### src/rtl/lcd_char_ram_arbiter.sv
// rtl/lcd_char_ram_arbiter.sv - character RAM arbiter: fixed-latency video reads, queued host writes, clear sweep
// Optional feature macro: LCD_BLANK_WRITES_EN (writes only while i_den=0)
module lcd_char_ram_arbiter #(
  parameter int              ADDR_W     = 12,
  parameter int              DATA_W     = 8,
  parameter int              CHARS      = 3000,
  parameter int              FIFO_DEPTH = 4,
  parameter logic [DATA_W-1:0] CLR_CHAR = 8'h20
) (
  input  logic              i_clk,
  input  logic              i_rst,
  input  logic              i_den,
  input  logic              i_vid_req,
  input  logic [ADDR_W-1:0] i_vid_addr,
  output logic [DATA_W-1:0] o_vid_data,
  output logic              o_vid_valid,
  input  logic              i_host_valid,
  output logic              o_host_ready,
  input  logic [ADDR_W-1:0] i_host_addr,
  input  logic [DATA_W-1:0] i_host_data,
  input  logic              i_host_clr,
  output logic              o_busy,
  output logic [ADDR_W-1:0] o_ram_addr,
  output logic              o_ram_we,
  output logic [DATA_W-1:0] o_ram_wdata,
  input  logic [DATA_W-1:0] i_ram_rdata
);

  localparam int PTR_W = $clog2(FIFO_DEPTH);

  typedef enum logic {ST_IDLE, ST_CLEAR} state_t;

  state_t              r_state;
  state_t              w_state_next;
  logic                w_clr_start;

  logic [ADDR_W-1:0]   r_fifo_addr [FIFO_DEPTH];
  logic [DATA_W-1:0]   r_fifo_data [FIFO_DEPTH];
  logic [PTR_W:0]      r_wr_ptr;
  logic [PTR_W:0]      r_rd_ptr;

  logic [ADDR_W-1:0]   r_clr_cnt;
  logic                r_busy;
  logic                r_ready_en;
  logic [ADDR_W-1:0]   r_ram_addr;
  logic                r_ram_we;
  logic [DATA_W-1:0]   r_ram_wdata;
  logic                r_rd_p1;
  logic                r_rd_p2;
  logic [DATA_W-1:0]   r_vid_data;
  logic                r_vid_valid;

  logic                w_empty;
  logic                w_full;
  logic                w_push;
  logic                w_pop;
  logic                w_wr_allow;
  logic                w_clr_slot;
  logic                w_clr_last;
  logic [ADDR_W-1:0]   w_head_addr;
  logic [DATA_W-1:0]   w_head_data;
  logic                w_head_in_range;

`ifdef LCD_BLANK_WRITES_EN
  assign w_wr_allow = !i_den;
`else
  logic w_unused_den;
  assign w_unused_den = i_den;
  assign w_wr_allow   = 1'b1;
`endif

  assign w_empty = (r_wr_ptr == r_rd_ptr);
  assign w_full  = (r_wr_ptr[PTR_W] != r_rd_ptr[PTR_W]) &&
                   (r_wr_ptr[PTR_W-1:0] == r_rd_ptr[PTR_W-1:0]);

  assign w_head_addr     = r_fifo_addr[r_rd_ptr[PTR_W-1:0]];
  assign w_head_data     = r_fifo_data[r_rd_ptr[PTR_W-1:0]];
  assign w_head_in_range = ({1'b0, w_head_addr} < (ADDR_W+1)'(CHARS));

  // Readiness comes only from registered state, so a same-cycle pop never frees a slot
  assign o_host_ready = r_ready_en && !w_full && !r_busy;
  assign w_push       = i_host_valid && o_host_ready;

  // Video reads always win; queued writes wait until the sweep is finished
  assign w_clr_slot = !i_vid_req && (r_state == ST_CLEAR) && w_wr_allow;
  assign w_pop      = !i_vid_req && (r_state == ST_IDLE) && !w_empty && w_wr_allow;
  assign w_clr_last = (r_clr_cnt == ADDR_W'(CHARS - 1));

  always_comb begin
    w_state_next = r_state;
    w_clr_start  = 1'b0;
    case (r_state)
      ST_IDLE: begin
        if (i_host_clr) begin
          w_state_next = ST_CLEAR;
          w_clr_start  = 1'b1;
        end
      end
      ST_CLEAR: begin
        if (w_clr_slot && w_clr_last) begin
          w_state_next = ST_IDLE;
        end
      end
      default: w_state_next = ST_IDLE;
    endcase
  end

  always_ff @(posedge i_clk or posedge i_rst) begin
    if (i_rst) begin
      r_state <= ST_IDLE;
    end else begin
      r_state <= w_state_next;
    end
  end

  always_ff @(posedge i_clk) begin
    if (w_push) begin
      r_fifo_addr[r_wr_ptr[PTR_W-1:0]] <= i_host_addr;
      r_fifo_data[r_wr_ptr[PTR_W-1:0]] <= i_host_data;
    end
  end

  always_ff @(posedge i_clk or posedge i_rst) begin
    if (i_rst) begin
      r_wr_ptr    <= '0;
      r_rd_ptr    <= '0;
      r_clr_cnt   <= '0;
      r_busy      <= 1'b0;
      r_ready_en  <= 1'b0;
      r_ram_addr  <= '0;
      r_ram_we    <= 1'b0;
      r_ram_wdata <= '0;
      r_rd_p1     <= 1'b0;
      r_rd_p2     <= 1'b0;
      r_vid_data  <= '0;
      r_vid_valid <= 1'b0;
    end else begin
      r_ready_en <= 1'b1;
      // Held one edge past the final clear write so the host sees the sweep end cleanly
      r_busy     <= (r_state == ST_CLEAR) || w_clr_start;

      if (w_clr_start) begin
        r_clr_cnt <= '0;
      end else if (w_clr_slot) begin
        r_clr_cnt <= r_clr_cnt + ADDR_W'(1);
      end

      if (w_push) begin
        r_wr_ptr <= r_wr_ptr + (PTR_W+1)'(1);
      end
      if (w_pop) begin
        r_rd_ptr <= r_rd_ptr + (PTR_W+1)'(1);
      end

      if (i_vid_req) begin
        r_ram_addr <= i_vid_addr;
        r_ram_we   <= 1'b0;
      end else if (w_clr_slot) begin
        r_ram_addr  <= r_clr_cnt;
        r_ram_we    <= 1'b1;
        r_ram_wdata <= CLR_CHAR;
      end else if (w_pop && w_head_in_range) begin
        r_ram_addr  <= w_head_addr;
        r_ram_we    <= 1'b1;
        r_ram_wdata <= w_head_data;
      end else begin
        r_ram_we <= 1'b0;
      end

      r_rd_p1     <= i_vid_req;
      r_rd_p2     <= r_rd_p1;
      r_vid_valid <= r_rd_p2;
      if (r_rd_p2) begin
        r_vid_data <= i_ram_rdata;
      end
    end
  end

  assign o_busy      = r_busy;
  assign o_ram_addr  = r_ram_addr;
  assign o_ram_we    = r_ram_we;
  assign o_ram_wdata = r_ram_wdata;
  assign o_vid_data  = r_vid_data;
  assign o_vid_valid = r_vid_valid;

endmodule

### config.mk
export PLATFORM = asap7
export DESIGN_NAME = lcd_char_ram_arbiter
export DESIGN_NICKNAME = d
export VERILOG_FILES = /design/src/rtl/lcd_char_ram_arbiter.sv
export SDC_FILE = /design/constraint.sdc
export NUM_CORES = 1
export LEC_CHECK = 0
export BUFFER_PORTS_ARGS = -buffer_cell BUFx2_ASAP7_75t_R
export CAP_MARGIN = 15
export CORE_MARGIN = 1.2
export CORE_UTILIZATION = 55
export CORNER = TC
export CTS_BUF_LIST = BUFx4_ASAP7_75t_R
export DETAILED_ROUTE_END_ITERATION = 8
export GPL_TIMING_DRIVEN = 0
export PLACE_DENSITY = 0.77
export SLEW_MARGIN = 15
export SYNTH_ARGS = -nofsm -noshare
export SYNTH_HDL_FRONTEND = slang
export SYNTH_SLANG_ARGS = --single-unit
### constraint.sdc
# times in ps, capacitances in fF
create_clock -name i_clk -period 380 [get_ports i_clk]
set_input_delay 38 -clock i_clk [delete_from_list [all_inputs] [get_ports i_clk]]
set_output_delay 38 -clock i_clk [all_outputs]
set_load 3 [all_outputs]
### asap7_excerpts/config.mk
# Some lines of asap7/config.mk
# The design's config.mk overrides what is set with ?=.
export DONT_USE_CELLS          = *x1p*_ASAP7* *xp*_ASAP7*
export DONT_USE_CELLS          += SDF* ICG*
export IO_PLACER_H             ?= M4
export IO_PLACER_V             ?= M5
export MIN_ROUTING_LAYER       ?= M2
export MIN_CLK_ROUTING_LAYER   ?= M4
export MAX_ROUTING_LAYER       ?= M7
### asap7_excerpts/tech.lef
# Some lines of asap7/lef/asap7_tech_1x_201209.lef
LAYER M1
  TYPE ROUTING ;
  DIRECTION VERTICAL ;
  PITCH 0.036 ;
  WIDTH 0.018 ;
END M1
LAYER M2
  TYPE ROUTING ;
  DIRECTION HORIZONTAL ;
  WIDTH 0.018 ;
  PITCH 0.045 0.036 ;
END M2
LAYER M3
  TYPE ROUTING ;
  DIRECTION VERTICAL ;
  PITCH 0.036 ;
  WIDTH 0.018 ;
END M3
LAYER M4
  TYPE ROUTING ;
  DIRECTION HORIZONTAL ;
  PITCH 0.048 ;
  WIDTH 0.024 ;
END M4
LAYER M5
  TYPE ROUTING ;
  DIRECTION VERTICAL ;
  PITCH 0.048 ;
  WIDTH 0.024 ;
END M5
LAYER M6
  TYPE ROUTING ;
  DIRECTION HORIZONTAL ;
  PITCH 0.064 ;
  WIDTH 0.032 ;
END M6
LAYER M7
  TYPE ROUTING ;
  DIRECTION VERTICAL ;
  PITCH 0.064 ;
  WIDTH 0.032 ;
  TYPE ROUTING ;
  DIRECTION VERTICAL ;
END M7
# Some lines of asap7/lef/asap7sc7p5t_28_R_1x_220121a.lef
SITE asap7sc7p5t
  CLASS CORE ;
  SIZE 0.054 BY 0.270 ;
END asap7sc7p5t
### asap7_excerpts/setRC.tcl
# Some lines of asap7/setRC.tcl
# Resistance in kohm and capacitance in fF, per um of wire. Final timing uses extracted values instead.
set_layer_rc -layer M2 -resistance 4.62311E-02 -capacitance 1.84542E-01
set_layer_rc -layer M3 -resistance 3.63251E-02 -capacitance 1.53955E-01
set_layer_rc -layer M4 -resistance 2.03083E-02 -capacitance 1.89434E-01
set_layer_rc -layer M5 -resistance 1.93005E-02 -capacitance 1.71593E-01
set_layer_rc -layer M6 -resistance 1.18619E-02 -capacitance 1.76146E-01
set_layer_rc -layer M7 -resistance 1.25311E-02 -capacitance 1.47030E-01
set_wire_rc -signal -resistance 3.23151E-02 -capacitance 1.73323E-01
set_wire_rc -clock -resistance 5.13971E-02 -capacitance 1.44549E-01
### asap7_excerpts/cells.lib
/* Excerpt of the cell library that the flow read, with its values unchanged. It holds, for a
   selection of cell families, the type with the most instances after synthesis of run 1. Some cells
   of the worst setup path after layout of run 1 are included. Delay tables are given for some arcs
   of that path. Of an arc's conditions, only those that set its delay on the path are kept. Units
   and nominal conditions, the same in each file, are given once. Everything else is left out. */
/* asap7/lib/NLDM/asap7sc7p5t_AO_RVT_TT_nldm_211120.lib.gz */
library (asap7sc7p5t_AO_RVT_TT_nldm_211120) {
  delay_model : table_lookup;
  capacitive_load_unit (1,ff);
  leakage_power_unit : "1pW";
  time_unit : "1ps";
  voltage_unit : "1V";
  nom_temperature : 25;
  nom_voltage : 0.7;
  operating_conditions (PVT_0P7V_25C) {
    process : 1;
    temperature : 25;
    voltage : 0.7;
  }
  cell (AO21x1_ASAP7_75t_R) {
    area : 0.08748;
    leakage_power () {
      value : 121.333;
    }
    pin (Y) {
      direction : output;
      function : "(A1 * A2) + (B)";
      max_capacitance : 46.08;
    }
    pin (A1) {
      direction : input;
      capacitance : 0.556025;
      rise_capacitance : 0.556025;
      fall_capacitance : 0.547479;
    }
    pin (A2) {
      direction : input;
      capacitance : 0.57002;
      rise_capacitance : 0.57002;
      fall_capacitance : 0.56961;
    }
    pin (B) {
      direction : input;
      capacitance : 0.570737;
      rise_capacitance : 0.56451;
      fall_capacitance : 0.570737;
    }
  }
}
/* asap7/lib/NLDM/asap7sc7p5t_INVBUF_RVT_TT_nldm_220122.lib.gz */
library (asap7sc7p5t_INVBUF_RVT_TT_nldm_211120) {
  cell (INVx1_ASAP7_75t_R) {
    area : 0.04374;
    leakage_power () {
      value : 51.1588;
    }
    pin (Y) {
      direction : output;
      function : "!A";
      max_capacitance : 46.08;
    }
    pin (A) {
      direction : input;
      capacitance : 0.619928;
      rise_capacitance : 0.619928;
      fall_capacitance : 0.619647;
    }
  }
}
/* asap7/lib/NLDM/asap7sc7p5t_OA_RVT_TT_nldm_211120.lib.gz */
library (asap7sc7p5t_OA_RVT_TT_nldm_211120) {
  lu_table_template (delay_template_7x7_x1) {
    variable_1 : input_net_transition;
    variable_2 : total_output_net_capacitance;
  }
  cell (OA211x2_ASAP7_75t_R) {
    area : 0.11664;
    pin (Y) {
      direction : output;
      function : "(A1 * B * C) + (A2 * B * C)";
      max_capacitance : 92.16;
      timing () {
        related_pin : "C";
        timing_sense : positive_unate;
        timing_type : combinational;
        when : "(A1 * A2 * B)";
        cell_fall (delay_template_7x7_x1) {
          index_1 ("5, 10, 20, 40, 80, 160, 320");
          index_2 ("1.44, 2.88, 5.76, 11.52, 23.04, 46.08, 92.16");
          values ( \
            "37.0058, 41.0607, 47.5157, 58.1901, 77.7215, 115.512, 190.652", \
            "38.6479, 42.7264, 49.1665, 59.8445, 79.4002, 117.215, 192.336", \
            "42.104, 46.1781, 52.5883, 63.3702, 82.926, 120.724, 195.861", \
            "49.774, 53.8421, 60.2916, 71.0875, 90.6308, 128.458, 203.58", \
            "64.0913, 68.2256, 74.6866, 85.4773, 104.973, 142.811, 217.838", \
            "86.499, 91.0953, 98.195, 109.334, 129.061, 166.855, 241.953", \
            "118.42, 123.889, 131.769, 143.737, 163.894, 201.632, 276.585" \
          );
        }
      }
    }
    pin (A1) {
      direction : input;
      capacitance : 0.488092;
      rise_capacitance : 0.483123;
      fall_capacitance : 0.488092;
    }
    pin (A2) {
      direction : input;
      capacitance : 0.516908;
      rise_capacitance : 0.516651;
      fall_capacitance : 0.516908;
    }
    pin (B) {
      direction : input;
      capacitance : 0.393812;
      rise_capacitance : 0.393812;
      fall_capacitance : 0.387549;
    }
    pin (C) {
      direction : input;
      capacitance : 0.404454;
      rise_capacitance : 0.404454;
      fall_capacitance : 0.395856;
    }
  }
}
/* asap7/lib/NLDM/asap7sc7p5t_SEQ_RVT_TT_nldm_220123.lib */
library (asap7sc7p5t_SEQ_RVT_TT_nldm_220123) {
  lu_table_template (delay_template_7x7) {
    variable_1 : input_net_transition;
    variable_2 : total_output_net_capacitance;
  }
  cell (DFFASRHQNx1_ASAP7_75t_R) {
    area : 0.37908;
    pin (QN) {
      direction : output;
      function : "IQN";
      max_capacitance : 46.08;
      timing () {
        related_pin : "CLK";
        timing_sense : non_unate;
        timing_type : rising_edge;
        cell_rise (delay_template_7x7) {
          index_1 ("5, 10, 20, 40, 80, 160, 320");
          index_2 ("0.72, 1.44, 2.88, 5.76, 11.52, 23.04, 46.08");
          values ( \
            "51.286, 56.4726, 65.0016, 79.1087, 103.387, 149.391, 240.437", \
            "53.0107, 58.1956, 66.7304, 80.8384, 105.117, 151.12, 242.151", \
            "56.3661, 61.5683, 70.0939, 84.197, 108.496, 154.343, 245.679", \
            "61.9452, 67.1315, 75.668, 89.7751, 114.05, 160.054, 251.087", \
            "69.8395, 75.034, 83.5705, 97.6775, 121.97, 167.944, 259.157", \
            "80.5917, 85.7686, 94.3048, 108.414, 132.658, 178.637, 269.669", \
            "94.6007, 99.7828, 108.309, 122.414, 146.703, 192.672, 283.54" \
          );
        }
      }
    }
    pin (CLK) {
      direction : input;
      capacitance : 0.462899;
      rise_capacitance : 0.462899;
      fall_capacitance : 0.461096;
    }
    pin (D) {
      direction : input;
      capacitance : 0.561679;
      rise_capacitance : 0.561679;
      fall_capacitance : 0.558755;
    }
    pin (RESETN) {
      direction : input;
      capacitance : 0.73979;
      rise_capacitance : 0.73979;
      fall_capacitance : 0.737324;
    }
    pin (SETN) {
      direction : input;
      capacitance : 1.07945;
      rise_capacitance : 1.07724;
      fall_capacitance : 1.07945;
    }
    ff (IQN,IQNN) {
      clear : "!SETN";
      clocked_on : "CLK";
      next_state : "!D";
      preset : "!RESETN";
    }
  }
  cell (DFFHQNx1_ASAP7_75t_R) {
    area : 0.2916;
    leakage_power () {
      value : 229.737;
    }
    pin (QN) {
      direction : output;
      function : "IQN";
      max_capacitance : 46.08;
    }
    pin (CLK) {
      direction : input;
      capacitance : 0.474736;
      rise_capacitance : 0.474467;
      fall_capacitance : 0.474736;
    }
    pin (D) {
      direction : input;
      capacitance : 0.558822;
      rise_capacitance : 0.558822;
      fall_capacitance : 0.555706;
    }
    ff (IQN,IQNN) {
      clocked_on : "CLK";
      next_state : "!D";
    }
  }
}
/* asap7/lib/NLDM/asap7sc7p5t_SIMPLE_RVT_TT_nldm_211120.lib.gz */
library (asap7sc7p5t_SIMPLE_RVT_TT_nldm_211120) {
  cell (NAND2x1_ASAP7_75t_R) {
    area : 0.08748;
    leakage_power () {
      value : 91.2355;
    }
    pin (Y) {
      direction : output;
      function : "(!A) + (!B)";
      max_capacitance : 46.08;
    }
    pin (A) {
      direction : input;
      capacitance : 0.990183;
      rise_capacitance : 0.990183;
      fall_capacitance : 0.953971;
    }
    pin (B) {
      direction : input;
      capacitance : 0.990331;
      rise_capacitance : 0.988843;
      fall_capacitance : 0.990331;
    }
  }
}
Cells and area after synthesis of run 1, for the excerpt's cell types --
Instances and area:
- NAND2x1 | number 92, area 8.048 µm²
- INVx1 | number 90, area 3.937 µm²
- DFFHQNx1 | number 80, area 23.328 µm²
- AO21x1 | number 67, area 5.861 µm²
- DFFASRHQNx1 | number 53, area 20.091 µm²
- OA211x2 | number 41, area 4.782 µm²
- types not in the excerpt (30) | number 264, area 27.629 µm²
- total | number 687, area 93.676 µm²

Slew, load and delay along the final worst setup path of run 1 --
Loads are pin plus wire capacitance. Wire resistance can move a delay away from a plain table lookup.
Start of the path: path kind reg2reg, launch clock arrival 72.8 ps
Arcs:
- DFFASRHQNx1 | pins CLK -> QN, edges rise -> rise, wire delay to the input 0.0 ps, input transition 21.5 ps, load capacitance 5.54 fF, arc delay 83.1 ps
- INVx1 | pins A -> Y, edges rise -> fall, wire delay to the input 0.9 ps, input transition 63.3 ps, load capacitance 2.98 fF, arc delay 30.0 ps
- BUFx2 | pins A -> Y, edges fall -> fall, wire delay to the input 0.2 ps, input transition 34.6 ps, load capacitance 7.36 fF, arc delay 39.0 ps
- OA211x2 | pins C -> Y, edges fall -> fall, wire delay to the input 1.0 ps, input transition 31.5 ps, load capacitance 2.64 fF, arc delay 49.7 ps
- OAI22x1 | pins A1 -> Y, edges fall -> rise, wire delay to the input 0.4 ps, input transition 19.9 ps, load capacitance 2.89 fF, arc delay 22.9 ps
- AO21x2 | pins A2 -> Y, edges rise -> rise, wire delay to the input 0.2 ps, input transition 37.0 ps, load capacitance 6.94 fF, arc delay 41.2 ps
- OAI21x1 | pins B -> Y, edges rise -> fall, wire delay to the input 0.9 ps, input transition 37.6 ps, load capacitance 4.12 fF, arc delay 28.2 ps
- BUFx6f | pins A -> Y, edges fall -> fall, wire delay to the input 0.2 ps, input transition 36.0 ps, load capacitance 12.67 fF, arc delay 32.2 ps
- AOI22x1 | pins A2 -> Y, edges fall -> rise, wire delay to the input 2.0 ps, input transition 21.7 ps, load capacitance 0.74 fF, arc delay 16.4 ps
At the end point: arrival 421.4 ps, data required time 434.6 ps, setup slack 13.2 ps

==> metrics.txt, run 1 <==
outcome finished clean; # nets final 942; GR Util M2 0.225; CTS Buf Count 17; count of final setup violators 0; XOR/XNOR Fraction of Synth Area 0.0173; Iter 0 DRT Violations 145; Synth cell types 36; CTS sink cnt 133; Most Crowded Layer GR M2; vias 6830; routed wl M4 173 um; register area share after synthesis 0.464; internal reg-to-reg setup slack 13 ps; setup TNS 0 ps; crit path launch r_rd_ptr[0]; synthesized area per cell 0.136 sq um; Cell Area, Synth 93.7 sq um; largest net degree at the start of global routing 21; maximum clock rate 2.73 GHz; Crit Path Category flop to flop; M2 WL 730 um; clock root buffer BUFx4; yosys warns 1; Syn-to-layout area delta 19.5%; Setup crit end o_ram_addr[4]; DR vias/cell 6.82; Die Y 15.5 um; Clock Pin Slew Worst Setup and Hold Paths 23 ps; final hold violations 0; final setup margin 13.2 ps; adder-cell share of the synthesized area 0; main combinational cell family by area after synthesis compound AO/OA/AOI/OAI gates; maximum vdd drop 2.71 mV; IO buf count 76; Slew headroom 0.706; R2R Path End o_ram_addr[4]; pre-CTS WS 15.7 ps; simple-gate share of the synthesized area 0.189; H-Tree Depth 4; first-pass iteration count of the detailed router 4; clock latency on the worst-skew pair 76 ps; initial cell density of the core 0.570; Worst Hold Class primary input to flop; Reg2Reg Depth 8; Worst Path Arrival 421 ps; CTS max path bufs 2; Final Skew 6.86 ps; fin area 112 sq um; crit-path max FO 10; share of cells above drive strength 1 0.407; Worst Path Required 435 ps; GP Congestion 0.571; Leak 0.0958 uW; post-synthesis compound-gate area fraction 0.248; n_diodes 0; Gate Count Post-Synth 687; worst r2r src r_rd_ptr[0]; CTS tree done; period utilization 0.965; Final HPWL DP 1.41 mm; final core utilization 0.681; Pwr Density 8330 nW/um^2; drt drc 0; gr usage total 0.101; row count 47; area post-placement 105 sq um; Worst-Margin Slew 94.2 ps; vias in the first global route 6400; Max Slew Vio Count 0; Tmin final 367 ps; first-pass GRT wire length 3.12 mm; M3 WL post-DR 1.00 mm; Setup crit end kind flop; post-DR wirelength/cell 1.95 um; Overflow after GRT 0; Critical Path Start Type flop; Die W 15.5 um; RSZ-0062 raised after global routing no; Routed Antenna Nets 0; Max-Cap Viols 0; drt total wl 1.96 mm; die area 239 sq um; #FFs+latches synth 133; GRT M4 Usage 0.0287; M3 Resource Use GR 0.210; top-level port count 78; Core Footprint 164 sq um
layer usage:
| metal | part of all wire | vias to the layer above |
|---|---|---|
| M7 | 0 | - |
| M1 | - | 2653 |
| M4 | 0.088 | 64 |
| M2 | 0.37 | 3730 |
| M6 | 0 | 0 |
| M3 | 0.51 | 383 |
| M5 | 0.027 | 0 |
cell families after synthesis:
kind of cell    count (synthesis)
compound gates                212
xor+xnor                       10
buf+inv                       136
flops                         133
other cells                     1
simple gates                  195
flip-flops by register name, indices dropped and copies added, names as in the netlist:
name         count
r_rd_ptr         3
r_wr_ptr         3
o_busy           1
o_ram_addr      12
o_ram_wdata      8
r_rd_p2          1
o_vid_valid      1
o_ram_we         1
r_ready_en       1
r_clr_cnt       12
r_state          1
r_fifo_data     32
o_vid_data       8
r_rd_p1          1
r_fifo_addr     48
worst min-delay path by stage:
stage                              endpoint            from  cells past startpoint
after floorplan                     r_rd_p1       i_vid_req                      0
after global routing      r_fifo_data[1][3]  i_host_data[3]                      3
after CTS                     o_ram_addr[6]   i_vid_addr[6]                      4
final                         o_ram_addr[4]   i_vid_addr[4]                      4
after detailed placement            r_rd_p1       i_vid_req                      1
after global placement              r_rd_p1       i_vid_req                      1
per-stage QoR:
| step | std cells | hold slack, ps | power (uW) |
|---|---|---|---|
| 2_1_floorplan | 740 | 27.6 | 630 |
| 3_3_place_gp | 910 | 45.5 | 673 |
| 3_5_place_dp | 912 | 46.3 | 677 |
| 4_1_cts | 993 | 1.16 | 930 |
| 5_1_grt | 1002 | 0.0436 | 959 |
| 6_report | 1002 | 3.65 | 933 |
Yosys cell counts:
| library cell | instances | area, sq um |
|---|---|---|
| AND2x2 | 26 | 2.27 |
| OR5x1 | 4 | 0.467 |
| OA33x2 | 1 | 0.146 |
| AOI22x1 | 8 | 1.17 |
| XNOR2x2 | 5 | 0.802 |
| DFFHQNx1 | 80 | 23.3 |
| NAND3x1 | 1 | 0.160 |
| BUFx2 | 32 | 2.33 |
| OA211x2 | 41 | 4.78 |
| BUFx3 | 9 | 0.787 |
| NOR2x1 | 11 | 0.962 |
| XNOR2x1 | 1 | 0.175 |
| AND3x1 | 39 | 3.41 |
| OR3x1 | 11 | 0.962 |
| NAND2x1 | 92 | 8.05 |
| OAI22x1 | 8 | 1.17 |
| TIEHIx1 | 1 | 0.0437 |
| OA31x2 | 2 | 0.437 |
| DFFASRHQNx1 | 53 | 20.1 |
| AO22x2 | 1 | 0.146 |
| OR2x2 | 7 | 0.612 |
| AOI21x1 | 8 | 0.933 |
| OA21x2 | 61 | 6.23 |
| AO21x2 | 1 | 0.102 |
| BUFx4f | 2 | 0.233 |
| XOR2x2 | 4 | 0.642 |
| OAI21x1 | 7 | 0.816 |
| INVx2 | 1 | 0.0583 |
| OR4x1 | 2 | 0.204 |
| AND5x2 | 2 | 0.583 |
| INVx1 | 90 | 3.94 |
| AOI221x1 | 1 | 0.204 |
| AOI211x1 | 2 | 0.350 |
| AO211x2 | 4 | 0.933 |
| BUFx6f | 2 | 0.292 |
| AO21x1 | 67 | 5.86 |
critical path, cell delays in order, from the launching register on:
cell,delay (ps)
DFFASRHQNx1,83
INVx1,30
BUFx2,39
OA211x2,50
OAI22x1,23
AO21x2,41
OAI21x1,28
BUFx6f,32
AOI22x1,16
cells in the final DEF (no fill, tap or decap), types with 3 or more instances in the layout:
| cell type | count |
|---|---|
| AND2x2 | 26 |
| AND3x1 | 39 |
| XOR2x2 | 4 |
| OR3x1 | 11 |
| OAI21x1 | 7 |
| BUFx2 | 167 |
| DFFASRHQNx1 | 53 |
| AO211x2 | 4 |
| INVx1 | 89 |
| AOI21x1 | 8 |
| INVx4 | 3 |
| BUFx4 | 20 |
| OA211x2 | 41 |
| OR5x1 | 4 |
| AOI22x1 | 8 |
| OR2x2 | 7 |
| OAI22x1 | 8 |
| AO21x1 | 67 |
| XNOR2x2 | 5 |
| OA21x2 | 61 |
| TIEHIx1 | 54 |
| BUFx3 | 9 |
| DFFHQNx1 | 80 |
| INVx2 | 7 |
| NAND2x1 | 92 |
| NOR2x1 | 11 |
what timing repair did:
| action | in CTS | in global routing |
|---|---|---|
| setup buffers | 0 | 0 |
| hold buffers | 50 | 9 |
| resized for setup | 0 | 0 |
| endpoints found under the hold margin | 107 | 11 |
power by group:
group	switching [uW]	total, uW	internal [uW]
Clock	153	257	104
Sequential	25.4	436	410
Combinational	124	240	116
layout make-up:
class,instances,area (sq um)
multi-input combinational,417,42.6
clock inverter,11,0.816
tie,54,2.36
timing repair buffer,137,10.4
tap,94,2.74
sequential,133,43.4
buffer,45,3.65
fill,813,52.5
inverter,91,4.01
clock buffer,20,2.04
Power figures use the tool's default switching activity.
==> run 2, diff against run 1 <==
Settings changed: ABC_AREA from default to 1.
Clock period 380 ps to 460 ps, I/O delays scaled along.
==> run 2 against run 1 <==
First-iteration DRC count grew 13%; critical path depth grew 5; worst setup slack gained 78 ps; global-route usage shrank 0.14 points; worst hold slack is essentially flat; cell count grew 8.2%; final area grew 11%; sequential share of layout area shrank 3.7 points; via count grew 5.0%; area after synthesis grew 14%; critical endpoint is now o_ram_addr[10].
==> metrics.txt, run 2 <==
Pwr Density 6150 nW/um^2; largest net degree at the start of global routing 28; worst r2r src r_rd_ptr[0]; vias 7174; Worst Hold Class primary input to flop; Final Skew 5.46 ps; CTS max path bufs 2; row count 51; critical path depth 13; Reg2Reg Depth 13; final core utilization 0.648; maximum clock rate 2.71 GHz; Final HPWL DP 1.56 mm; main combinational cell family by area after synthesis compound AO/OA/AOI/OAI gates; CTS tree done; simple-gate share of the synthesized area 0.224; Synth area leaders DFFHQNx1, DFFASRHQNx1, OAI21x1; gr usage total 0.0997; share of cells above drive strength 1 0.277; synthesized area per cell 0.136 sq um; Worst Path Required 518 ps; drt drc 0; CP peak stage delay 71 ps; Core Footprint 191 sq um; Max Slew Vio Count 0; Worst-Margin Slew 83.6 ps; Crit Path Category flop to flop; crit path launch r_rd_ptr[0]; Resize count post-CTS 0; Routed Antenna Nets 0; post-synthesis compound-gate area fraction 0.259; commonest non-fill, non-tap cell in the layout BUFx2; IO buf count 76; die area 267 sq um; crit-path max FO 10; initial cell density of the core 0.559; Iter 0 DRT Violations 164; Clock Pin Slew Worst Setup and Hold Paths 25 ps; total power 762 uW; CP max stage cell DFFASRHQNx1; CP Cell Sequence BUFx12f -> NOR2x2 -> BUFx3 -> AOI22x1 -> NAND2x1 -> NAND2x1 -> INVx1 -> AOI21x1 -> BUFx6f -> AOI21x1 -> BUFx12f -> NAND2x2 -> NAND2x2; commonest non-fill, non-tap cells in the layout BUFx2, INVx1, OAI21x1; ys async rst share 0.398; Die W 16.3 um; drt total wl 2.11 mm; adder-cell share of the synthesized area 0; outcome finished clean; Yosys top cell by area DFFHQNx1; maximum vdd drop 2.13 mV; Slew headroom 0.739; CTS Buf Count 17; Setup crit end kind flop; Crit path max-delay family buffers and inverters; clock root buffer BUFx4; clock latency on the worst-skew pair 77 ps; max reg flops 48; final hold violations 0; Buf/Inv on CP 5; Cell Area, Synth 107 sq um; DR vias/cell 6.62; register area share after synthesis 0.406; Gate Count Post-Synth 788; # nets final 1015; H-Tree Depth 4; yosys warns 1; count of final setup violators 0; Leak 0.102 uW; post-DR wirelength/cell 1.95 um; FILL cells 1034; Multi-input gate area 52.8 sq um; Die Y 16.3 um; Synth cell types 37; HP Start i_host_data[5]; #FFs+latches synth 133; period utilization 0.802; Critical Path Start Type flop; CTS sink cnt 133; GP Congestion 0.569; Post-synth top flop DFFHQNx1; Max-Cap Viols 0; Overflow after GRT 0; Syn-to-layout area delta 15.9%; Tmin final 369 ps; worst hold path stage count 3; vias in the first global route 6622; top-level port count 78; Worst Path Arrival 427 ps; n_diodes 0; setup TNS 0 ps; Sequential Area 43.4 sq um; first-pass GRT wire length 3.36 mm; most numerous cell in the Yosys netlist INVx1; most frequent cells after synthesis INVx1, OAI21x1, AO21x1, DFFHQNx1, NAND2x1; Yosys top cell area share 0.218; XOR/XNOR Fraction of Synth Area 0.0108; # Post-CTS Setup Buffers 0; first-pass iteration count of the detailed router 4; RSZ-0062 raised after global routing no
-- run 2: cell types whose count changed after synthesis, moves of 8 or more --
cell / before / now
AND3x1: 39 / 2
AO21x1: 67 / 84
AO221x1: 0 / 16
AOI21x1: 8 / 20
BUFx2: 32 / 21
INVx1: 90 / 119
NAND2x1: 92 / 73
NAND2x2: 0 / 39
NAND3x1: 1 / 11
NOR2x1: 11 / 63
OA211x2: 41 / 2
OA21x2: 61 / 1
OAI21x1: 7 / 115
OR3x1: 11 / 3
-- run 2: what timing repair did --
action,in CTS,in global routing
endpoints found under the hold margin,62,17
setup endpoints to repair,0,0
hold buffers,22,9
-- run 2: area by class of cell --
class	count	area share
tie cells	54	0.0191
inverters	122	0.0439
flip-flops and latches	133	0.351
repair buffers	109	0.0682
plain buffers	44	0.0418
clock buffers	18	0.0148
clock inverters	14	0.0117
well taps	102	0.0240
multi-input cells	488	0.426
-- run 2: worst paths after layout --
check                                    end  slack, ps
setup reg to reg              o_ram_addr[10]         91
min in group asynchronous     o_ram_wdata[2]         19
setup / recovery              o_ram_addr[10]         91
max in group asynchronous       r_clr_cnt[6]        384
hold reg to reg                      r_rd_p2         47
hold / removal             r_fifo_data[1][5]          4
-- run 2: report_power, final --
part | switching (uW) | leakage [uW] | internal [uW]
sequential | 12.7 | 0.0264 | 329
combinational | 118 | 0.0716 | 77.6
clock | 139 | 0.00360 | 84.7
total | 270 | 0.102 | 491
-- run 2: routing by layer --
layer	up-vias	wire, um	GRT usage
M1	2842	-	-
M2	3943	863	0.244
M3	338	1010	0.196
M4	51	198	0.0272
M5	0	43	0.0187
M6	0	0	0
M7	-	0	0
-- run 2: worst register-to-register path, stage by stage (launching register included) --
cell and delay (ps):
DFFASRHQNx1 71, BUFx12f 29, NOR2x2 15, BUFx3 30, AOI22x1 19, NAND2x1 26
NAND2x1 19, INVx1 14, AOI21x1 13, BUFx6f 24, AOI21x1 32, BUFx12f 34
NAND2x2 15, NAND2x2 12
-- run 2: kinds of logic after synthesis --
group                     count (synthesis)
other                                     1
buffers and inverters                   166
xor gates and xnor gates                  7
and+or+nand+nor                         229
AOI/OAI and AO/OA                       252
DFF                                     133
-- run 2: through the flow --
| stage | instance area, sq um | setup slack [ps] | instances | hold slack [ps] |
|---|---|---|---|---|
| final | 124 | 91.0 | 1084 | 3.69 |
| after global routing | 124 | 77.6 | 1084 | 0.0624 |
| after CTS | 123 | 93.5 | 1075 | 0.208 |
| after detailed placement | 118 | 98.5 | 1021 | 48.0 |
| after global placement | 118 | 101 | 1019 | 47.4 |
| after floorplan | 109 | 128 | 841 | 35.6 |
==> run 3, diff against run 2 <==
Clock period 460 ps to 380 ps, I/O delays scaled along.
==> run 3 against run 2 <==
Combinational power increased by 22%; clock-buffer cell count did not move; global-route usage is 0.084 points higher; via count is 1.2% higher; worst hold slack improved by 0.74 ps; sequential cell count is the same; register-to-register slack got worse by 77 ps; die area unchanged; cell count up 1.4%; sequential power grew 21%; wire length rose by 0.43%; critical path type unchanged.
==> metrics.txt, run 3 (same netlist as run 2, synthesis figures left out) <==
outcome finished clean; Clock Pin Slew Worst Setup and Hold Paths 24 ps; internal power 596 uW; first-pass GRT wire length 3.40 mm; Crit Path Category flop to flop; clock root buffer BUFx4; vias 7260; CTS max path bufs 2; Critical Path Start Type flop; GP Congestion 0.569; CP peak stage delay 70 ps; R2R Path End o_ram_addr[10]; commonest non-fill, non-tap cells in the layout BUFx2, INVx1, OAI21x1; count of final setup violators 0; Die Y 16.3 um; drt drc 0; n_diodes 0; max reg flops 48; Iter 0 DRT Violations 174; worst r2r src r_rd_ptr[0]; # nets final 1030; drt total wl 2.12 mm; Tmin final 366 ps; DR vias/cell 6.61; share of cells above drive strength 1 0.288; CTS tree done; Die W 16.3 um; CTS sink cnt 133; Syn-to-layout area delta 17.0%; maximum clock rate 2.73 GHz; vias in the first global route 6677; Worst Path Required 438 ps; top-level port count 78; Leak 0.103 uW; final core utilization 0.654; Crit path max-delay family buffers and inverters; final setup margin 14.3 ps; pre-CTS WS 18.5 ps; Core Footprint 191 sq um; Max Slew Vio Count 0; hold_ws 4.44 ps; Worst-Margin Slew 84.1 ps; Hold Path Sink o_ram_addr[0]; Max-Cap Viols 0; gr usage total 0.101; clock latency on the worst-skew pair 77 ps; Buf/Inv on CP 4; Net Sw Frac 0.355; maximum vdd drop 2.57 mV; first-pass iteration count of the detailed router 4; die area 267 sq um; CP Cell Sequence BUFx12f -> BUFx6f -> BUFx6f -> NAND2x1 -> AOI21x1 -> NOR2x1 -> NOR2x2 -> NAND2x2 -> NOR3x1 -> OAI21x1 -> BUFx12f -> NAND2x2 -> NAND2x2; Pwr Density 7410 nW/um^2; Setup crit end kind flop; Reg2Reg Depth 13; period utilization 0.962; Clock power frac 0.294; switching power 329 uW; post-DR wirelength/cell 1.93 um; initial cell density of the core 0.559; row count 51; internal reg-to-reg setup slack 14 ps; Worst Hold Class primary input to flop; Overflow after GRT 0; Final HPWL DP 1.56 mm; Slew headroom 0.737; RSZ-0062 raised after global routing no; CTS Buf Count 17; Worst Path Arrival 424 ps; Combinational Power Share 0.259; setup TNS 0 ps; CP max stage cell DFFASRHQNx1; Flop pwr share 0.447; crit-path max FO 10; HP Start i_vid_addr[0]; largest net degree at the start of global routing 28; final hold violations 0; Final Skew 5.68 ps; worst hold path stage count 5; commonest non-fill, non-tap cell in the layout BUFx2; Routed Antenna Nets 0; most used cell, CP NAND2x2; H-Tree Depth 4; IO buf count 76; Resize count post-CTS 0
## run 3: changes by cell type in the layout (fill, tap and decap cells not counted), sizes merged
cell	before	now
BUF	171	186
## run 3: power by group through the flow
| stage | Clock (uW) | Combinational, uW | Sequential, uW |
|---|---|---|---|
| final | 272 | 239 | 414 |
| after global placement | 0 | 228 | 428 |
| after CTS | 274 | 239 | 414 |
| after detailed placement | 0 | 232 | 428 |
| after global routing | 288 | 251 | 415 |
| after floorplan | 0 | 192 | 426 |
## run 3: area by class of cell
cell class | instances | area, sq um
fillers | 1026 | 66.1
multi-input cells | 488 | 52.8
repair buffers | 124 | 9.56
plain buffers | 44 | 5.18
flip-flops and latches | 133 | 43.4
clock buffers | 18 | 1.84
tie cells | 54 | 2.36
clock inverters | 14 | 1.44
inverters | 122 | 5.44
well taps | 102 | 2.97
## run 3: through the flow
| stage | area (sq um) | std cells | power (uW) |
|---|---|---|---|
| global placement | 118 | 1019 | 656 |
| global route | 125 | 1099 | 954 |
| CTS | 125 | 1095 | 927 |
| finish | 125 | 1099 | 925 |
| detailed placement | 118 | 1021 | 660 |
| floorplan | 109 | 841 | 618 |
## run 3: routing by layer
metal	vias up	GRT usage	wire length [um]
M7	-	0	0
M5	0	0.0194	40
M4	50	0.0263	208
M1	2872	-	-
M2	3959	0.247	856
M6	0	0	0
M3	379	0.197	1020
## run 3: how the worst max path moves through the flow
stage / from / end / slack (ps) / cells past startpoint
after CTS: r_rd_ptr[0] / o_ram_addr[11] / 14 / 13
after detailed placement: r_rd_ptr[0] / o_ram_addr[10] / 19 / 13
after global placement: r_rd_ptr[0] / o_ram_addr[4] / 21 / 13
after global routing: r_rd_ptr[0] / o_ram_addr[9] / 2 / 13
final: r_rd_ptr[0] / o_ram_addr[10] / 14 / 13
after floorplan: r_rd_ptr[0] / o_ram_addr[0] / 48 / 13
## run 3: worst min-delay path: stages
cell and delay, ps:
BUFx2 16, AOI22x1 11, NAND2x1 12, NAND2x2 13, NAND2x2 7
## run 3: what timing repair did
action,4_1_cts,5_1_grt
setup buffers,0,2
hold endpoints to repair,116,2
hold buffers,42,2
setup endpoints to repair,0,8
